This run uses the ASAP7 PDK with modified .lib files. The gates' delay, capacitance and power values were changed, so the results differ from those of the original ASAP7. The other PDK files (.lef, .gds, wire RC) are unchanged.

===== src/rtl/alu_request_arbiter.sv =====
// ============================================================================
//  Module   : alu_request_arbiter
//  Purpose  : Round-robin sharing of one combinational 32-bit ALU between two
//             valid/ready requesters, with a multi-cycle hold for multiply.
//  Revision : 1.0
// ============================================================================
`default_nettype none

module alu_request_arbiter #(
  parameter int unsigned MUL_CYCLES = 2
) (
  input  logic        clk,
  input  logic        rst_n,

  input  logic        Req0Valid,
  output logic        Req0Ready,
  input  logic [31:0] Req0A,
  input  logic [31:0] Req0B,
  input  logic [3:0]  Req0Op,

  input  logic        Req1Valid,
  output logic        Req1Ready,
  input  logic [31:0] Req1A,
  input  logic [31:0] Req1B,
  input  logic [3:0]  Req1Op,

  output logic        Rsp0Valid,
  input  logic        Rsp0Ready,
  output logic        Rsp1Valid,
  input  logic        Rsp1Ready,
  output logic [31:0] RspData,
  output logic        RspErr,

  output logic [31:0] AluA,
  output logic [31:0] AluB,
  output logic [3:0]  AluOp,
  input  logic [31:0] AluRes
);

  localparam logic [1:0] c_IDLE = 2'd0;
  localparam logic [1:0] c_EXEC = 2'd1;
  localparam logic [1:0] c_RESP = 2'd2;

  localparam logic [3:0] c_OP_MUL   = 4'b1110;
  localparam logic [3:0] c_MUL_LAST = 4'(MUL_CYCLES - 1);

  logic [1:0]  state_q,    state_d;
  logic        ptr_q,      ptr_d;      // 1: requester 1 wins a tie
  logic        owner_q,    owner_d;
  logic [3:0]  cnt_q,      cnt_d;
  logic [31:0] alu_a_q,    alu_a_d;
  logic [31:0] alu_b_q,    alu_b_d;
  logic [3:0]  alu_op_q,   alu_op_d;
  logic [31:0] rsp_data_q, rsp_data_d;
  logic        rsp_err_q,  rsp_err_d;

  logic        grant0;
  logic        grant1;
  logic        accept0;
  logic        accept1;
  logic [3:0]  win_op;
  logic        op_legal;

  function automatic logic is_legal(input logic [3:0] op);
    case (op)
      4'b0000, 4'b1000, 4'b0001, 4'b0010, 4'b0011, 4'b0100,
      4'b0101, 4'b1101, 4'b0110, 4'b0111, 4'b1110: is_legal = 1'b1;
      default:                                    is_legal = 1'b0;
    endcase
  endfunction

  always_comb begin
    grant0 = Req0Valid & (~Req1Valid | ~ptr_q);
    grant1 = Req1Valid & (~Req0Valid |  ptr_q);
  end

  // Ready is masked while reset is asserted so nothing is handed over that
  // the reset edge would then discard.
  assign Req0Ready = rst_n & (state_q == c_IDLE) & grant0;
  assign Req1Ready = rst_n & (state_q == c_IDLE) & grant1;

  assign accept0 = Req0Valid & Req0Ready;
  assign accept1 = Req1Valid & Req1Ready;
  assign win_op  = accept1 ? Req1Op : Req0Op;
  assign op_legal = is_legal(alu_op_q);

  always_comb begin
    state_d    = state_q;
    ptr_d      = ptr_q;
    owner_d    = owner_q;
    cnt_d      = cnt_q;
    alu_a_d    = alu_a_q;
    alu_b_d    = alu_b_q;
    alu_op_d   = alu_op_q;
    rsp_data_d = rsp_data_q;
    rsp_err_d  = rsp_err_q;

    case (state_q)
      c_IDLE: begin
        if (accept0 | accept1) begin
          alu_a_d  = accept1 ? Req1A : Req0A;
          alu_b_d  = accept1 ? Req1B : Req0B;
          alu_op_d = win_op;
          owner_d  = accept1;
          ptr_d    = ~accept1;
          cnt_d    = (win_op == c_OP_MUL) ? c_MUL_LAST : 4'd0;
          state_d  = c_EXEC;
        end
      end

      c_EXEC: begin
        if (cnt_q == 4'd0) begin
          rsp_data_d = op_legal ? AluRes : 32'd0;
          rsp_err_d  = ~op_legal;
          state_d    = c_RESP;
        end else begin
          cnt_d = cnt_q - 4'd1;
        end
      end

      c_RESP: begin
        if (owner_q ? Rsp1Ready : Rsp0Ready) begin
          state_d = c_IDLE;
        end
      end

      default: state_d = c_IDLE;
    endcase
  end

  always_ff @(posedge clk) begin
    if (!rst_n) begin
      state_q    <= c_IDLE;
      ptr_q      <= 1'b0;
      owner_q    <= 1'b0;
      cnt_q      <= 4'd0;
      alu_a_q    <= 32'd0;
      alu_b_q    <= 32'd0;
      alu_op_q   <= 4'd0;
      rsp_data_q <= 32'd0;
      rsp_err_q  <= 1'b0;
    end else begin
      state_q    <= state_d;
      ptr_q      <= ptr_d;
      owner_q    <= owner_d;
      cnt_q      <= cnt_d;
      alu_a_q    <= alu_a_d;
      alu_b_q    <= alu_b_d;
      alu_op_q   <= alu_op_d;
      rsp_data_q <= rsp_data_d;
      rsp_err_q  <= rsp_err_d;
    end
  end

  assign Rsp0Valid = (state_q == c_RESP) & ~owner_q;
  assign Rsp1Valid = (state_q == c_RESP) &  owner_q;
  assign RspData   = rsp_data_q;
  assign RspErr    = rsp_err_q;
  assign AluA      = alu_a_q;
  assign AluB      = alu_b_q;
  assign AluOp     = alu_op_q;

endmodule

`default_nettype wire


===== config.mk =====
export PLATFORM = asap7
export DESIGN_NAME = alu_request_arbiter
export DESIGN_NICKNAME = d
export VERILOG_FILES = /design/src/rtl/alu_request_arbiter.sv
export SDC_FILE = /design/constraint.sdc
export NUM_CORES = 1
export LEC_CHECK = 0
export ABC_AREA = 0
export BC_NLDM_LIB_FILES = /design/modified/asap7sc7p5t_AO_RVT_FF_nldm_211120.lib /design/modified/asap7sc7p5t_INVBUF_RVT_FF_nldm_220122.lib /design/modified/asap7sc7p5t_OA_RVT_FF_nldm_211120.lib /design/modified/asap7sc7p5t_SIMPLE_RVT_FF_nldm_211120.lib /design/modified/asap7sc7p5t_SEQ_RVT_FF_nldm_220123.lib
export BUFFER_PORTS_ARGS = -buffer_cell BUFx2_ASAP7_75t_R
export CAP_MARGIN = 20
export CORE_MARGIN = 1
export CORE_UTILIZATION = 44
export CORNER = BC
export CTS_BUF_LIST = BUFx16f_ASAP7_75t_R
export CTS_CLUSTER_SIZE = 28
export DETAILED_ROUTE_END_ITERATION = 8
export PLACE_DENSITY_LB_ADDON = 0.05
export SETUP_SLACK_MARGIN = 40.0
export SKIP_CTS_REPAIR_TIMING = 1
export SYNTH_ARGS = -nofsm -noshare
export SYNTH_HDL_FRONTEND = slang
export SYNTH_SLANG_ARGS = --single-unit
export TNS_END_PERCENT = 1

===== constraint.sdc =====
# times in ps, capacitances in fF
create_clock -name clk -period 180 [get_ports clk]
set_clock_uncertainty 20 [all_clocks]
set_input_delay 27 -clock clk [delete_from_list [all_inputs] [get_ports clk]]
set_output_delay 27 -clock clk [all_outputs]
set_load 1 [all_outputs]

===== asap7_excerpts/config.mk =====
# Excerpt of asap7/config.mk
# The design's config.mk overrides what is set with ?=.
export DONT_USE_CELLS          = *x1p*_ASAP7* *xp*_ASAP7*
export DONT_USE_CELLS          += SDF* ICG*
export PLACE_DENSITY ?= 0.60
export MIN_ROUTING_LAYER       ?= M2
export MIN_CLK_ROUTING_LAYER   ?= M4
export MAX_ROUTING_LAYER       ?= M7

===== asap7_excerpts/tech.lef =====
# Excerpt of asap7/lef/asap7_tech_1x_201209.lef
LAYER M1
  TYPE ROUTING ;
  DIRECTION VERTICAL ;
  PITCH 0.036 ;
  WIDTH 0.018 ;
END M1
LAYER M2
  TYPE ROUTING ;
  DIRECTION HORIZONTAL ;
  WIDTH 0.018 ;
  PITCH 0.045 0.036 ;
END M2
LAYER M3
  TYPE ROUTING ;
  DIRECTION VERTICAL ;
  PITCH 0.036 ;
  WIDTH 0.018 ;
END M3
LAYER M4
  TYPE ROUTING ;
  DIRECTION HORIZONTAL ;
  PITCH 0.048 ;
  WIDTH 0.024 ;
END M4
LAYER M5
  TYPE ROUTING ;
  DIRECTION VERTICAL ;
  PITCH 0.048 ;
  WIDTH 0.024 ;
END M5
LAYER M6
  TYPE ROUTING ;
  DIRECTION HORIZONTAL ;
  PITCH 0.064 ;
  WIDTH 0.032 ;
END M6
LAYER M7
  TYPE ROUTING ;
  DIRECTION VERTICAL ;
  PITCH 0.064 ;
  WIDTH 0.032 ;
  TYPE ROUTING ;
  DIRECTION VERTICAL ;
END M7
# Excerpt of asap7/lef/asap7sc7p5t_28_R_1x_220121a.lef
SITE asap7sc7p5t
  CLASS CORE ;
  SIZE 0.054 BY 0.270 ;
END asap7sc7p5t

===== asap7_excerpts/setRC.tcl =====
# Excerpt of asap7/setRC.tcl
# Resistance in kohm and capacitance in fF, per um of wire. Final timing uses extracted values instead.
set_layer_rc -layer M2 -resistance 4.62311E-02 -capacitance 1.84542E-01
set_layer_rc -layer M3 -resistance 3.63251E-02 -capacitance 1.53955E-01
set_layer_rc -layer M4 -resistance 2.03083E-02 -capacitance 1.89434E-01
set_layer_rc -layer M5 -resistance 1.93005E-02 -capacitance 1.71593E-01
set_layer_rc -layer M6 -resistance 1.18619E-02 -capacitance 1.76146E-01
set_layer_rc -layer M7 -resistance 1.25311E-02 -capacitance 1.47030E-01
set_wire_rc -signal -resistance 3.23151E-02 -capacitance 1.73323E-01
set_wire_rc -clock -resistance 5.13971E-02 -capacitance 1.44549E-01

===== asap7_excerpts/modified/cells.lib =====
/* modified .lib: these are not the original PDK's values */
/* Excerpt of the modified library that the flow read. Cells: for some kinds of gate, the type with
   the most total area after synthesis of run 1. It also covers part of the worst setup path after
   synthesis of run 1. Some of that path's arcs have their delay table, with only the index points
   near the path's slews and loads. Of an arc's conditions, only those that set its delay on the
   path are kept. Further tables are examples, with their first few index points only. Units and
   nominal conditions, the same in each file, are given once. Other cells, attributes and tables are
   omitted. */
/* /design/modified/asap7sc7p5t_AO_RVT_FF_nldm_211120.lib (modified) */
library (asap7sc7p5t_AO_RVT_FF_nldm_211120) {
  delay_model : table_lookup;
  capacitive_load_unit (1,ff);
  leakage_power_unit : "1pW";
  time_unit : "1ps";
  voltage_unit : "1V";
  nom_voltage : 0.77;
  lu_table_template (delay_template_7x7_x1) {
    variable_1 : input_net_transition;
    variable_2 : total_output_net_capacitance;
  }
  cell (AO21x1_ASAP7_75t_R) {
    area : 0.08748;
    pin (Y) {
      direction : output;
      function : "(A1 * A2) + (B)";
      max_capacitance : 46.08;
      timing () {
        related_pin : "A2";
        timing_sense : positive_unate;
        timing_type : combinational;
        cell_fall (delay_template_7x7_x1) {
          index_1 ("5, 10");
          index_2 ("0.72, 1.44");
          values ( \
            "11.898, 13.8082", \
            "13.1074, 15.0102" \
          );
        }
      }
    }
    pin (A1) {
      direction : input;
      capacitance : 0.880411;
    }
    pin (A2) {
      direction : input;
      capacitance : 0.900526;
    }
    pin (B) {
      direction : input;
      capacitance : 0.900937;
    }
  }
  cell (AO221x1_ASAP7_75t_R) {
    area : 0.1458;
    pin (Y) {
      direction : output;
      function : "(A1 * A2) + (B1 * B2) + (C)";
      max_capacitance : 46.08;
      timing () {
        related_pin : "A2";
        timing_sense : positive_unate;
        timing_type : combinational;
        when : "(A1 * !B1 * !B2 * !C)";
        cell_rise (delay_template_7x7_x1) {
          index_1 ("5, 10");
          index_2 ("0.72, 1.44");
          values ( \
            "17.3678, 19.627", \
            "18.2105, 20.4659" \
          );
        }
      }
    }
    pin (A1) {
      direction : input;
      capacitance : 0.744645;
    }
    pin (A2) {
      direction : input;
      capacitance : 0.696101;
    }
    pin (B1) {
      direction : input;
      capacitance : 0.810018;
    }
    pin (B2) {
      direction : input;
      capacitance : 0.763372;
    }
    pin (C) {
      direction : input;
      capacitance : 0.758865;
    }
  }
  cell (AO22x1_ASAP7_75t_R) {
    area : 0.13122;
    leakage_power () {
      value : 90.5658;
    }
    pin (Y) {
      direction : output;
      function : "(A1 * A2) + (B1 * B2)";
      max_capacitance : 46.08;
    }
    pin (A1) {
      direction : input;
      capacitance : 0.589472;
    }
    pin (A2) {
      direction : input;
      capacitance : 0.640552;
    }
    pin (B1) {
      direction : input;
      capacitance : 0.62407;
    }
    pin (B2) {
      direction : input;
      capacitance : 0.661903;
    }
  }
}
/* /design/modified/asap7sc7p5t_INVBUF_RVT_FF_nldm_220122.lib (modified) */
library (asap7sc7p5t_INVBUF_RVT_FF_nldm_211120) {
  lu_table_template (delay_template_7x7_x1) {
    variable_1 : input_net_transition;
    variable_2 : total_output_net_capacitance;
  }
  cell (BUFx2_ASAP7_75t_R) {
    area : 0.0729;
    leakage_power () {
      value : 159.171;
    }
    pin (Y) {
      direction : output;
      function : "A";
      max_capacitance : 92.16;
    }
    pin (A) {
      direction : input;
      capacitance : 0.755925;
    }
  }
  cell (BUFx6f_ASAP7_75t_R) {
    area : 0.1458;
    pin (Y) {
      direction : output;
      function : "A";
      max_capacitance : 184.32;
      timing () {
        related_pin : "A";
        timing_sense : positive_unate;
        timing_type : combinational;
        cell_fall (delay_template_7x7_x1) {
          index_1 ("5, 10, 20");
          index_2 ("11.52, 23.04, 46.08");
          values ( \
            "16.194, 21.1046, 30.4419", \
            "17.9225, 22.8231, 32.1594", \
            "21.003, 25.9008, 35.2619" \
          );
        }
      }
    }
    pin (A) {
      direction : input;
      capacitance : 1.74644;
    }
  }
  cell (INVx1_ASAP7_75t_R) {
    area : 0.04374;
    leakage_power () {
      value : 69.4725;
    }
    pin (Y) {
      direction : output;
      function : "!A";
      max_capacitance : 46.08;
      timing () {
        related_pin : "A";
        timing_sense : negative_unate;
        timing_type : combinational;
        cell_rise (delay_template_7x7_x1) {
          index_1 ("5, 10");
          index_2 ("0.72, 1.44");
          values ( \
            "4.99362, 6.89237", \
            "6.41468, 8.50924" \
          );
        }
      }
    }
    pin (A) {
      direction : input;
      capacitance : 1.05292;
    }
  }
}
/* /design/modified/asap7sc7p5t_OA_RVT_FF_nldm_211120.lib (modified) */
library (asap7sc7p5t_OA_RVT_FF_nldm_211120) {
  lu_table_template (delay_template_7x7_x1) {
    variable_1 : input_net_transition;
    variable_2 : total_output_net_capacitance;
  }
  power_lut_template (power_template_7x7_x1) {
    variable_1 : input_transition_time;
    variable_2 : total_output_net_capacitance;
  }
  cell (OA211x2_ASAP7_75t_R) {
    area : 0.11664;
    pin (Y) {
      direction : output;
      function : "(A1 * B * C) + (A2 * B * C)";
      max_capacitance : 92.16;
      timing () {
        related_pin : "B";
        timing_sense : positive_unate;
        timing_type : combinational;
        when : "(A1 * A2 * C)";
        cell_fall (delay_template_7x7_x1) {
          index_1 ("5, 10");
          index_2 ("1.44, 2.88");
          values ( \
            "19.6896, 21.9063", \
            "20.909, 23.1232" \
          );
        }
      }
    }
    pin (A1) {
      direction : input;
      capacitance : 0.551989;
    }
    pin (A2) {
      direction : input;
      capacitance : 0.581827;
    }
    pin (B) {
      direction : input;
      capacitance : 0.445757;
    }
    pin (C) {
      direction : input;
      capacitance : 0.456206;
    }
  }
  cell (OA21x2_ASAP7_75t_R) {
    area : 0.10206;
    leakage_power () {
      value : 159.831;
    }
    pin (Y) {
      direction : output;
      function : "(A1 * B) + (A2 * B)";
      max_capacitance : 92.16;
      internal_power () {
        related_pin : "B";
        when : "(!A1 * A2)";
        rise_power (power_template_7x7_x1) {
          index_1 ("5, 10, 20");
          index_2 ("1.44, 2.88");
          values ( \
            "0.218889, 0.229019", \
            "0.212941, 0.222399", \
            "0.208147, 0.214914" \
          );
        }
      }
    }
    pin (A1) {
      direction : input;
      capacitance : 0.630724;
    }
    pin (A2) {
      direction : input;
      capacitance : 0.66146;
    }
    pin (B) {
      direction : input;
      capacitance : 0.649047;
    }
  }
}
/* /design/modified/asap7sc7p5t_SIMPLE_RVT_FF_nldm_211120.lib (modified) */
library (asap7sc7p5t_SIMPLE_RVT_FF_nldm_250407) {
  lu_table_template (delay_template_7x7) {
    variable_1 : input_net_transition;
    variable_2 : total_output_net_capacitance;
  }
  power_lut_template (power_template_7x7) {
    variable_1 : input_transition_time;
    variable_2 : total_output_net_capacitance;
  }
  cell (AND3x1_ASAP7_75t_R) {
    area : 0.08748;
    cell_leakage_power : 88.3408;
    leakage_power () {
      value : 88.3408;
    }
    pin (Y) {
      direction : output;
      function : "(A * B * C)";
      max_capacitance : 46.08;
    }
    pin (A) {
      direction : input;
      capacitance : 0.849319;
    }
    pin (B) {
      direction : input;
      capacitance : 0.796181;
    }
    pin (C) {
      direction : input;
      capacitance : 0.839042;
    }
  }
  cell (AND3x2_ASAP7_75t_R) {
    area : 0.10206;
    pin (Y) {
      direction : output;
      function : "(A * B * C)";
      max_capacitance : 92.16;
      timing () {
        related_pin : "A";
        timing_sense : positive_unate;
        timing_type : combinational;
        cell_fall (delay_template_7x7) {
          index_1 ("20, 40");
          index_2 ("2.88, 5.76");
          values ( \
            "10.5067, 12.5808", \
            "12.8456, 14.9842" \
          );
        }
      }
    }
    pin (A) {
      direction : input;
      capacitance : 0.850364;
    }
    pin (B) {
      direction : input;
      capacitance : 0.796036;
    }
    pin (C) {
      direction : input;
      capacitance : 0.839173;
    }
  }
  cell (NAND2x1_ASAP7_75t_R) {
    area : 0.08748;
    cell_leakage_power : 84.7064;
    leakage_power () {
      value : 84.7064;
    }
    pin (Y) {
      direction : output;
      function : "(!A) + (!B)";
      max_capacitance : 46.08;
      timing () {
        related_pin : "A";
        timing_sense : negative_unate;
        timing_type : combinational;
        cell_rise (delay_template_7x7) {
          index_1 ("5, 10");
          index_2 ("0.72, 1.44, 2.88");
          values ( \
            "4.96316, 6.24461, 8.73555", \
            "6.01215, 7.30125, 9.80915" \
          );
        }
      }
    }
    pin (A) {
      direction : input;
      capacitance : 1.49978;
    }
    pin (B) {
      direction : input;
      capacitance : 1.50196;
    }
  }
  cell (NOR2x1_ASAP7_75t_R) {
    area : 0.08748;
    cell_leakage_power : 55.9649;
    leakage_power () {
      value : 55.9649;
    }
    pin (Y) {
      direction : output;
      function : "(!A * !B)";
      max_capacitance : 46.08;
      timing () {
        related_pin : "A";
        timing_sense : negative_unate;
        timing_type : combinational;
        cell_rise (delay_template_7x7) {
          index_1 ("5, 10, 20");
          index_2 ("0.72, 1.44, 2.88");
          values ( \
            "4.94239, 6.31843, 9.00979", \
            "5.83015, 7.25011, 9.95494", \
            "6.97387, 8.66686, 11.6724" \
          );
        }
      }
      internal_power () {
        related_pin : "B";
        rise_power (power_template_7x7) {
          index_1 ("5, 10, 20");
          index_2 ("0.72, 1.44, 2.88");
          values ( \
            "0.792577, 0.810893, 0.825625", \
            "0.772212, 0.787402, 0.80742", \
            "0.768614, 0.776321, 0.789087" \
          );
        }
      }
    }
    pin (A) {
      direction : input;
      capacitance : 1.65595;
    }
    pin (B) {
      direction : input;
      capacitance : 1.67837;
    }
  }
  cell (OR3x1_ASAP7_75t_R) {
    area : 0.08748;
    cell_leakage_power : 111.394;
    leakage_power () {
      value : 111.394;
    }
    pin (Y) {
      direction : output;
      function : "(A) + (B) + (C)";
      max_capacitance : 46.08;
      timing () {
        related_pin : "A";
        timing_sense : positive_unate;
        timing_type : combinational;
        cell_rise (delay_template_7x7) {
          index_1 ("5, 10");
          index_2 ("0.72, 1.44, 2.88");
          values ( \
            "10.2851, 12.4281, 16.4448", \
            "11.734, 13.8797, 17.9041" \
          );
        }
      }
    }
    pin (A) {
      direction : input;
      capacitance : 0.758286;
    }
    pin (B) {
      direction : input;
      capacitance : 0.711297;
    }
    pin (C) {
      direction : input;
      capacitance : 0.749671;
    }
  }
  cell (XNOR2x2_ASAP7_75t_R) {
    area : 0.16038;
    cell_leakage_power : 290.206;
    leakage_power () {
      value : 290.206;
    }
    pin (Y) {
      direction : output;
      function : "(A * B) + (!A * !B)";
      max_capacitance : 92.16;
      timing () {
        related_pin : "A";
        timing_sense : non_unate;
        timing_type : combinational;
        cell_rise (delay_template_7x7) {
          index_1 ("10, 20");
          index_2 ("1.44, 2.88");
          values ( \
            "14.4479, 15.9479", \
            "15.7825, 17.2806" \
          );
        }
      }
    }
    pin (A) {
      direction : input;
      capacitance : 1.62336;
    }
    pin (B) {
      direction : input;
      capacitance : 1.52151;
    }
  }
}
/* /design/modified/asap7sc7p5t_SEQ_RVT_FF_nldm_220123.lib (modified) */
library (asap7sc7p5t_SEQ_RVT_FF_nldm_220123) {
  lu_table_template (delay_template_7x7) {
    variable_1 : input_net_transition;
    variable_2 : total_output_net_capacitance;
  }
  power_lut_template (passive_power_template_7x1) {
    variable_1 : input_transition_time;
  }
  cell (DFFHQNx1_ASAP7_75t_R) {
    area : 0.2916;
    leakage_power () {
      value : 206.456;
    }
    pin (QN) {
      direction : output;
      function : "IQN";
      max_capacitance : 46.08;
      timing () {
        related_pin : "CLK";
        timing_sense : non_unate;
        timing_type : rising_edge;
        cell_fall (delay_template_7x7) {
          index_1 ("5, 10, 20");
          index_2 ("2.88, 5.76");
          values ( \
            "28.2645, 34.2893", \
            "29.3046, 35.3287", \
            "31.1473, 37.1734" \
          );
        }
      }
    }
    pin (CLK) {
      direction : input;
      capacitance : 0.621192;
      internal_power () {
        when : "(!D * !QN)";
        fall_power (passive_power_template_7x1) {
          index_1 ("5, 10");
          values ( \
            "0.948919, 0.94126" \
          );
        }
      }
    }
    pin (D) {
      direction : input;
      capacitance : 0.739406;
    }
    ff (IQN,IQNN) {
      clocked_on : "CLK";
      next_state : "!D";
    }
  }
}

(results with the modified .lib)
# == Use of the excerpt's cells after synthesis of run 1 ==
# synth_cells_by_type
cell_type,n,total_area_um2
DFFHQNx1,110,32.076
OA21x2,82,8.369
NOR2x1,81,7.086
INVx1,141,6.167
OA211x2,52,6.065
AO22x1,41,5.380
AND3x1,36,3.149
BUFx2,41,2.989
NAND2x1,29,2.537
AO21x1,5,0.437
OR3x1,3,0.262
XNOR2x2,1,0.160
AO221x1,1,0.146
BUFx6f,1,0.146
AND3x2,1,0.102
other types (10),21,2.333
all cells,646,77.405

# == Worst setup path after synthesis of run 1, arc by arc ==
# OpenSTA, ideal clock, no wires.
# synth_launch
kind,register to register
launch_clock_arrival_ps,0.0
# synth_arcs
cell_type,arc,edge_in_out,in_slew_ps,load_cap_fF,cell_delay_ps
DFFHQNx1,CLK -> QN,rise -> fall,0.0,4.93,31.5
AND3x2,A -> Y,fall -> fall,23.3,2.94,10.9
OA211x2,B -> Y,fall -> fall,5.8,1.74,20.4
BUFx6f,A -> Y,fall -> fall,9.3,11.56,17.7
BUFx12f,A -> Y,fall -> fall,13.3,10.26,16.4
AO21x1,A2 -> Y,fall -> fall,8.9,1.10,13.9
OAI21x1,A2 -> Y,fall -> rise,8.4,3.32,11.7
XNOR2x2,A -> Y,rise -> rise,19.2,0.69,14.9
AO221x1,A2 -> Y,rise -> rise,4.5,0.74,17.4
# synth_path_end
arrival_time_ps,154.6
required_ps,149.6
slack_ps,-5.0

(results with the modified .lib)
==> impl_results.md, run 1 <==
* Synth area leader: DFFHQNx1
* DIE HEIGHT at 15.3 um
* Root buffer cell: BUFx16f
* Routability congestion estimate at 0.567
* Non-Filler Instances at 1234
* GRT Total Usage at between 9 and 10%
* Failing checks: negative setup slack
* Unrepaired setup endpoints after global routing: yes
* Outcome: complete, but fails checks
* Hold Vio Cnt, Final at 0
* Final ANT Viol Nets at 0
* Core ar. at 171 um^2
* Crit path largest cell delay at 31 ps
* Crit path launch type: flip-flop
* Total CTS buffers at 9
* Reg clk slew, reported paths at 15 ps
* Sink Count at 110
* Slew margin rel. at a little over two thirds
* Largest net degree at the start of global routing at between 40 and 50
* Post-Syn Area at between 70 and 80 um^2
* Reg2reg path depth at 7
* Synth Instances at 646
* Iter 0 DRT Violations at roughly 190
* Ys Warns at 1
* Worst skew pair latency at about 43 ps
* Worst Tran Pin Value at 97.7 ps
* Fin crit share at 108%
* HPWL after DPL at 1480 um
* CTS tree: done
* Synth-to-layout area growth at 58.3%
* Top-area cell type share of the netlist area at 41.4%
* Worst EP required at 202 ps
* Max frequency at 5120 MHz
* Vias/cell at between 6 and 7
* Clock Tree Buf Depth at 2
* Hold/Removal Path Class: in -> reg
* Min-delay src: Req0B[5]
* Flop2flop setup slack at -15 ps
* Port bufs at ~280
* Synth async-reset ratio at 0%
* Die W at ~15 um
* Remaining DRCs at 0
* FILL cells at approximately 900
* Worst r2r src: state_q[1]
* Crit end category: flip-flop
* Vias in the first global route at 6549
* Wire per inst at 1.76 um
* Row count at 48
* Crit Path Max Fanout at 6
* Crit path DAT at 217 ps
* Pre-Repair DR Iteration Count at 4
* Setup CP Type: reg -> reg
* Slew Limit Fails at 0
* Share of cells above drive strength 1 at 60.7%
* Die area at 233 um^2
* Most frequent cell after synthesis: INVx1
* Synth top area cells: DFFHQNx1 41%, OA21x2 11%, NOR2x1 9.2%
* Reg2reg end: op_legal
* Number of placed instances, taps included at roughly 1000
* Crit path time final at 195 ps
* Vias post-DR at 7471
* Final nets at 1307
* Final WL at roughly 2200 um
* Lkg Pwr at 126 nW
* Post-placement setup slack at -12.3 ps
* First-pass GRT wire length at 2960 um
* Yosys cell types at 25
* Synthesized area per cell at 0.120 um^2
* Initial Util at between 40 and 50%
* Final WS setup at -15.2 ps
* Max Cap Viol at 0
* Worst-path cell chain: AND3x2 > OA211x2 > BUFx6f > BUFx6f > OA211x2 > OR3x1 > AO221x1
* Post-synthesis sequential area ratio at 41.4%
* H-tree depth at 3
* I/O pins at around 280
* FF+latch count, synth at between 100 and 150
* VDD IR-drop max at 9830 uV
* Synth Flop Type: DFFHQNx1
* ANT cells at 0
* Hold Crit Depth at 4
* Power density over the cells at ~27000 mW/mm^2
* Final setup viols at 28
* Synth cell count leaders: 141 x INVx1, 110 x DFFHQNx1, 82 x OA21x2
* CP max-delay cell: DFFHQNx2
* GRT overflow at 0
* Worst Hold End: AluB[5]
* Post-Syn Nets at 820
==> worst max-delay path, delay by kind of cell, from the launching register on <==
kind	cells	cell delay, ps
compound gates	3	69
simple gates	2	36
buf+inv	2	34
flops	1	31
==> logic make-up (layout without fill, tap and decap cells) <==
family	Yosys count	after routing	synth area share [%]
compound gates	184	184	26.8
xor+xnor	1	1	0.207
buf+inv	190	682	13.0
flops	110	110	41.4
simple gates	161	161	18.5
==> report_power, final <==
part,total (mW),internal [mW],switching (mW)
Combinational,0.905,0.561,0.343
Clock,1.04,0.600,0.439
Sequential,1.41,1.34,0.0661
Total,3.35,2.50,0.849
==> cell type report <==
cell class	instances	area [um^2]	area share [%]
repair buffers	525	42.6	34.7
well taps	96	2.80	2.29
clock buffers	9	2.89	2.36
clock inverters	7	0.437	0.357
flip-flops and latches	110	32.1	26.2
inverters	141	6.21	5.07
multi-input cells	346	35.5	29.0
==> flip-flops by register name, indices dropped and copies added (netlist names) <==
signal / cells
op_legal: 1
cnt_q: 4
owner_q: 1
RspErr: 1
ptr_q: 1
AluOp: 4
RspData: 32
AluA: 32
state_q: 2
AluB: 32
==> routing by layer <==
metal | GRT usage, % | wire (um) | vias to the layer above
M1 | - | - | 3061
M2 | 20.8 | 781 | 3734
M3 | 18.0 | 1020 | 519
M4 | 5.08 | 245 | 157
M5 | 4.74 | 130 | 0
M6 | 0 | 0 | 0
M7 | 0 | 0 | -
==> cell usage in the layout (no fill, tap or decap), drive strengths merged <==
cell    synthesis  final
BUF            49    534
OA211          52     52
NOR2           81     81
OR4             1      1
NAND3           1      1
AO221           1      1
AND3           37     37
OAI22           1      1
AND2            3      3
OAI21           1      1
AND5            2      2
AND4            4      4
INV           141    148
OA21           82     82
AO21            5      5
NAND2          29     29
AO22           41     41
XNOR2           1      1
DFFHQN        110    110
AOI21           1      1
OR3             3      3
==> worst max-delay path by stage <==
stage | from | to | slack, ps | cells past startpoint
after CTS | state_q[1] | Req0Ready | -35 | 4
after floorplan | state_q[1] | op_legal | -5 | 8
after detailed placement | rst_n | op_legal | -12 | 8
final | state_q[1] | op_legal | -15 | 7
after global placement | rst_n | op_legal | -10 | 8
after global routing | state_q[1] | op_legal | -17 | 7
==> through the flow <==
step	hold WS, ps	total power, mW	setup TNS, ps	util, %	instance area (um^2)
5_1_grt	1.00	3.42	-336	71.4	123
3_5_place_dp	15.0	2.14	-213	58.5	100
3_3_place_gp	14.7	2.14	-130	58.5	100
2_1_floorplan	13.1	1.89	-30.0	-	77.4
4_1_cts	-19.9	3.15	-67.0	60.4	104
6_report	0.590	3.35	-228	71.4	123
Note: power is estimated with default switching activity, not from simulation.
==> inputs of run 2 (changes only) <==
- CORE_UTILIZATION: 44 -> 45
- CTS_BUF_LIST: BUFx16f_ASAP7_75t_R -> BUFx2_ASAP7_75t_R BUFx4_ASAP7_75t_R BUFx8_ASAP7_75t_R
(results with the modified .lib)
==> run 2 against run 1 <==
Compared with the run above: the run ends with negative hold slack, negative setup slack unresolved; worst hold slack got worse by 22 ps; combinational power is 0.4% lower; sequential share of layout area grew 0.26 points; worst setup slack lost 12 ps; cell count is 1.5% higher; utilization rose by 0.19 points; global-route usage up 0.11 points; die area is 1.9% lower; critical path type is now reg -> out; largest cell class unchanged.
==> impl_results.md, run 2 (synthesis results as in run 1) <==
* Die W at 15.1 um
* Final WL at about 2200 um
* Hold Slack at -21.4 ps
* Util after Layout at 71.6%
* Port bufs at 278
* Die area at 228 um^2
* Worst Tran Pin Value at ~80 ps
* Worst-path cell chain: AND3x2 > OA211x2 > BUFx12f > BUFx2
* Dpl cell area at 100 um^2
* Power density over the cells at 23900 mW/mm^2
* Vias in the first global route at 6503
* Total CTS buffers at 9
* Most common cell after layout, fill and taps aside: BUFx2
* Final setup viols at 29
* Crit path largest cell delay at about 32 ps
* Fin crit share at 115%
* First-pass GRT wire length at 2960 um
* Failing checks: negative hold slack, negative setup slack
* Pre-Repair DR Iteration Count at 4
* Row count at 48
* Crit path launch type: flip-flop
* Initial Util at a little under half
* DR top layer: M5
* Pwr Total at 2.89 mW
* Number of placed instances, taps included at 1007
* Final ANT Viol Nets at 0
* Wire per inst at 1.75 um
* Reg clk slew, reported paths at around 26 ps
* Slew Limit Fails at 0
* Iter 0 DRT Violations at 173
* Synth-to-layout area growth at 56.7%
* GRT overflow at 0
* Max frequency at between 4000 and 5000 MHz
* Final instance area at 121 um^2
* Crit path DAT at between 150 and 200 ps
* ANT cells at 0
* Routed wl M4 at 230 um
* HPWL after DPL at 1480 um
* DIE HEIGHT at between 15 and 20 um
* Commonest cells after routing, fill and taps aside: 390 x BUFx2, 139 x INVx1, 135 x BUFx3
* Hold/Removal Path Class: in -> reg
* Lkg Pwr at 122 nW
* Worst EP required at approximately 130 ps
* Max Cap Viol at 0
* M3 wire len at 1040 um
* Final WS setup at -26.9 ps
* Routability congestion estimate at 0.560
* H-tree depth at 3
* Setup TNS at -369 ps
* Final nets at 1325
* Slew margin rel. at 75.0%
* Crit end category: output port
* Worst skew pair latency at ~53 ps
* I/O pins at 279
* Largest net degree at the start of global routing at 55
* Core ar. at 169 um^2
* Non-Filler Instances at around 1300
* GRT Total Usage at under 10%
* Setup CP Type: reg -> out
* Flop2flop setup slack at -15 ps
* Clock Tree Buf Depth at 2
* Crit path time final at 207 ps
* Hold Vio Cnt, Final at 93
* Vias post-DR at about 7600
* Root buffer cell: BUFx4
* CP max-delay cell: DFFHQNx2
* M2 wire length at 781 um
* Sink Count at 110
* Crit Path Max Fanout at 7
* Outcome: complete, but fails checks
* Share of cells above drive strength 1 at about three fifths
* Vias/cell at 6.05
* CTS tree: done
* Unrepaired setup endpoints after global routing: yes
* Remaining DRCs at 0
* VDD IR-drop max at 7380 uV
[run 2: cell count changes in the layout (fill, tap and decap cells not counted), sizes merged]
cell  change
BUF      +22
INV       -4
[run 2: worst paths after layout]
| kind | start | end | cells past startpoint |
|---|---|---|---|
| max reg2reg | state_q[1] | AluB[26] | 8 |
| min | Req1B[4] | AluB[4] | 3 |
| max | state_q[1] | Req0Ready | 4 |
| min reg2reg | owner_q | owner_q | 2 |
[run 2: per-layer routing]
metal  vias up  GRT usage (%)
M1        3097              -
M7           -              0
M3         499           17.7
M5           0           5.46
M2        3818           21.5
M4         156           4.57
M6           0              0
[run 2: area by class of cell]
type	instances	area, um^2
clock buffer	13	1.41
tap	96	2.80
clock inverter	3	0.204
sequential	110	32.1
inverter	141	6.23
timing repair buffer	543	43.2
multi-input combinational	346	35.4
fill	867	48.0
[run 2: metrics by stage]
stage	setup slack, ps	hold WS, ps
after global routing	-31.9	-23.8
after floorplan	-4.81	13.1
after CTS	-62.8	-31.5
after detailed placement	-15.6	16.4
final	-26.9	-21.4
after global placement	-13.6	15.0
[run 2: power by group]
group          switching [mW]  internal (mW)  total, mW  leakage [nW]
Sequential             0.0662           1.33       1.40          24.6
Combinational           0.343          0.558      0.901          95.2
Clock                   0.352          0.246      0.598          2.25
[run 2: critical path, delay by kind of cell (launching register included)]
kind                   cells  cell delay (ps)
AO/OA/AOI/OAI              1               31
AND/OR/NAND/NOR            1               11
buffers and inverters      2               31
flip-flops                 1               32
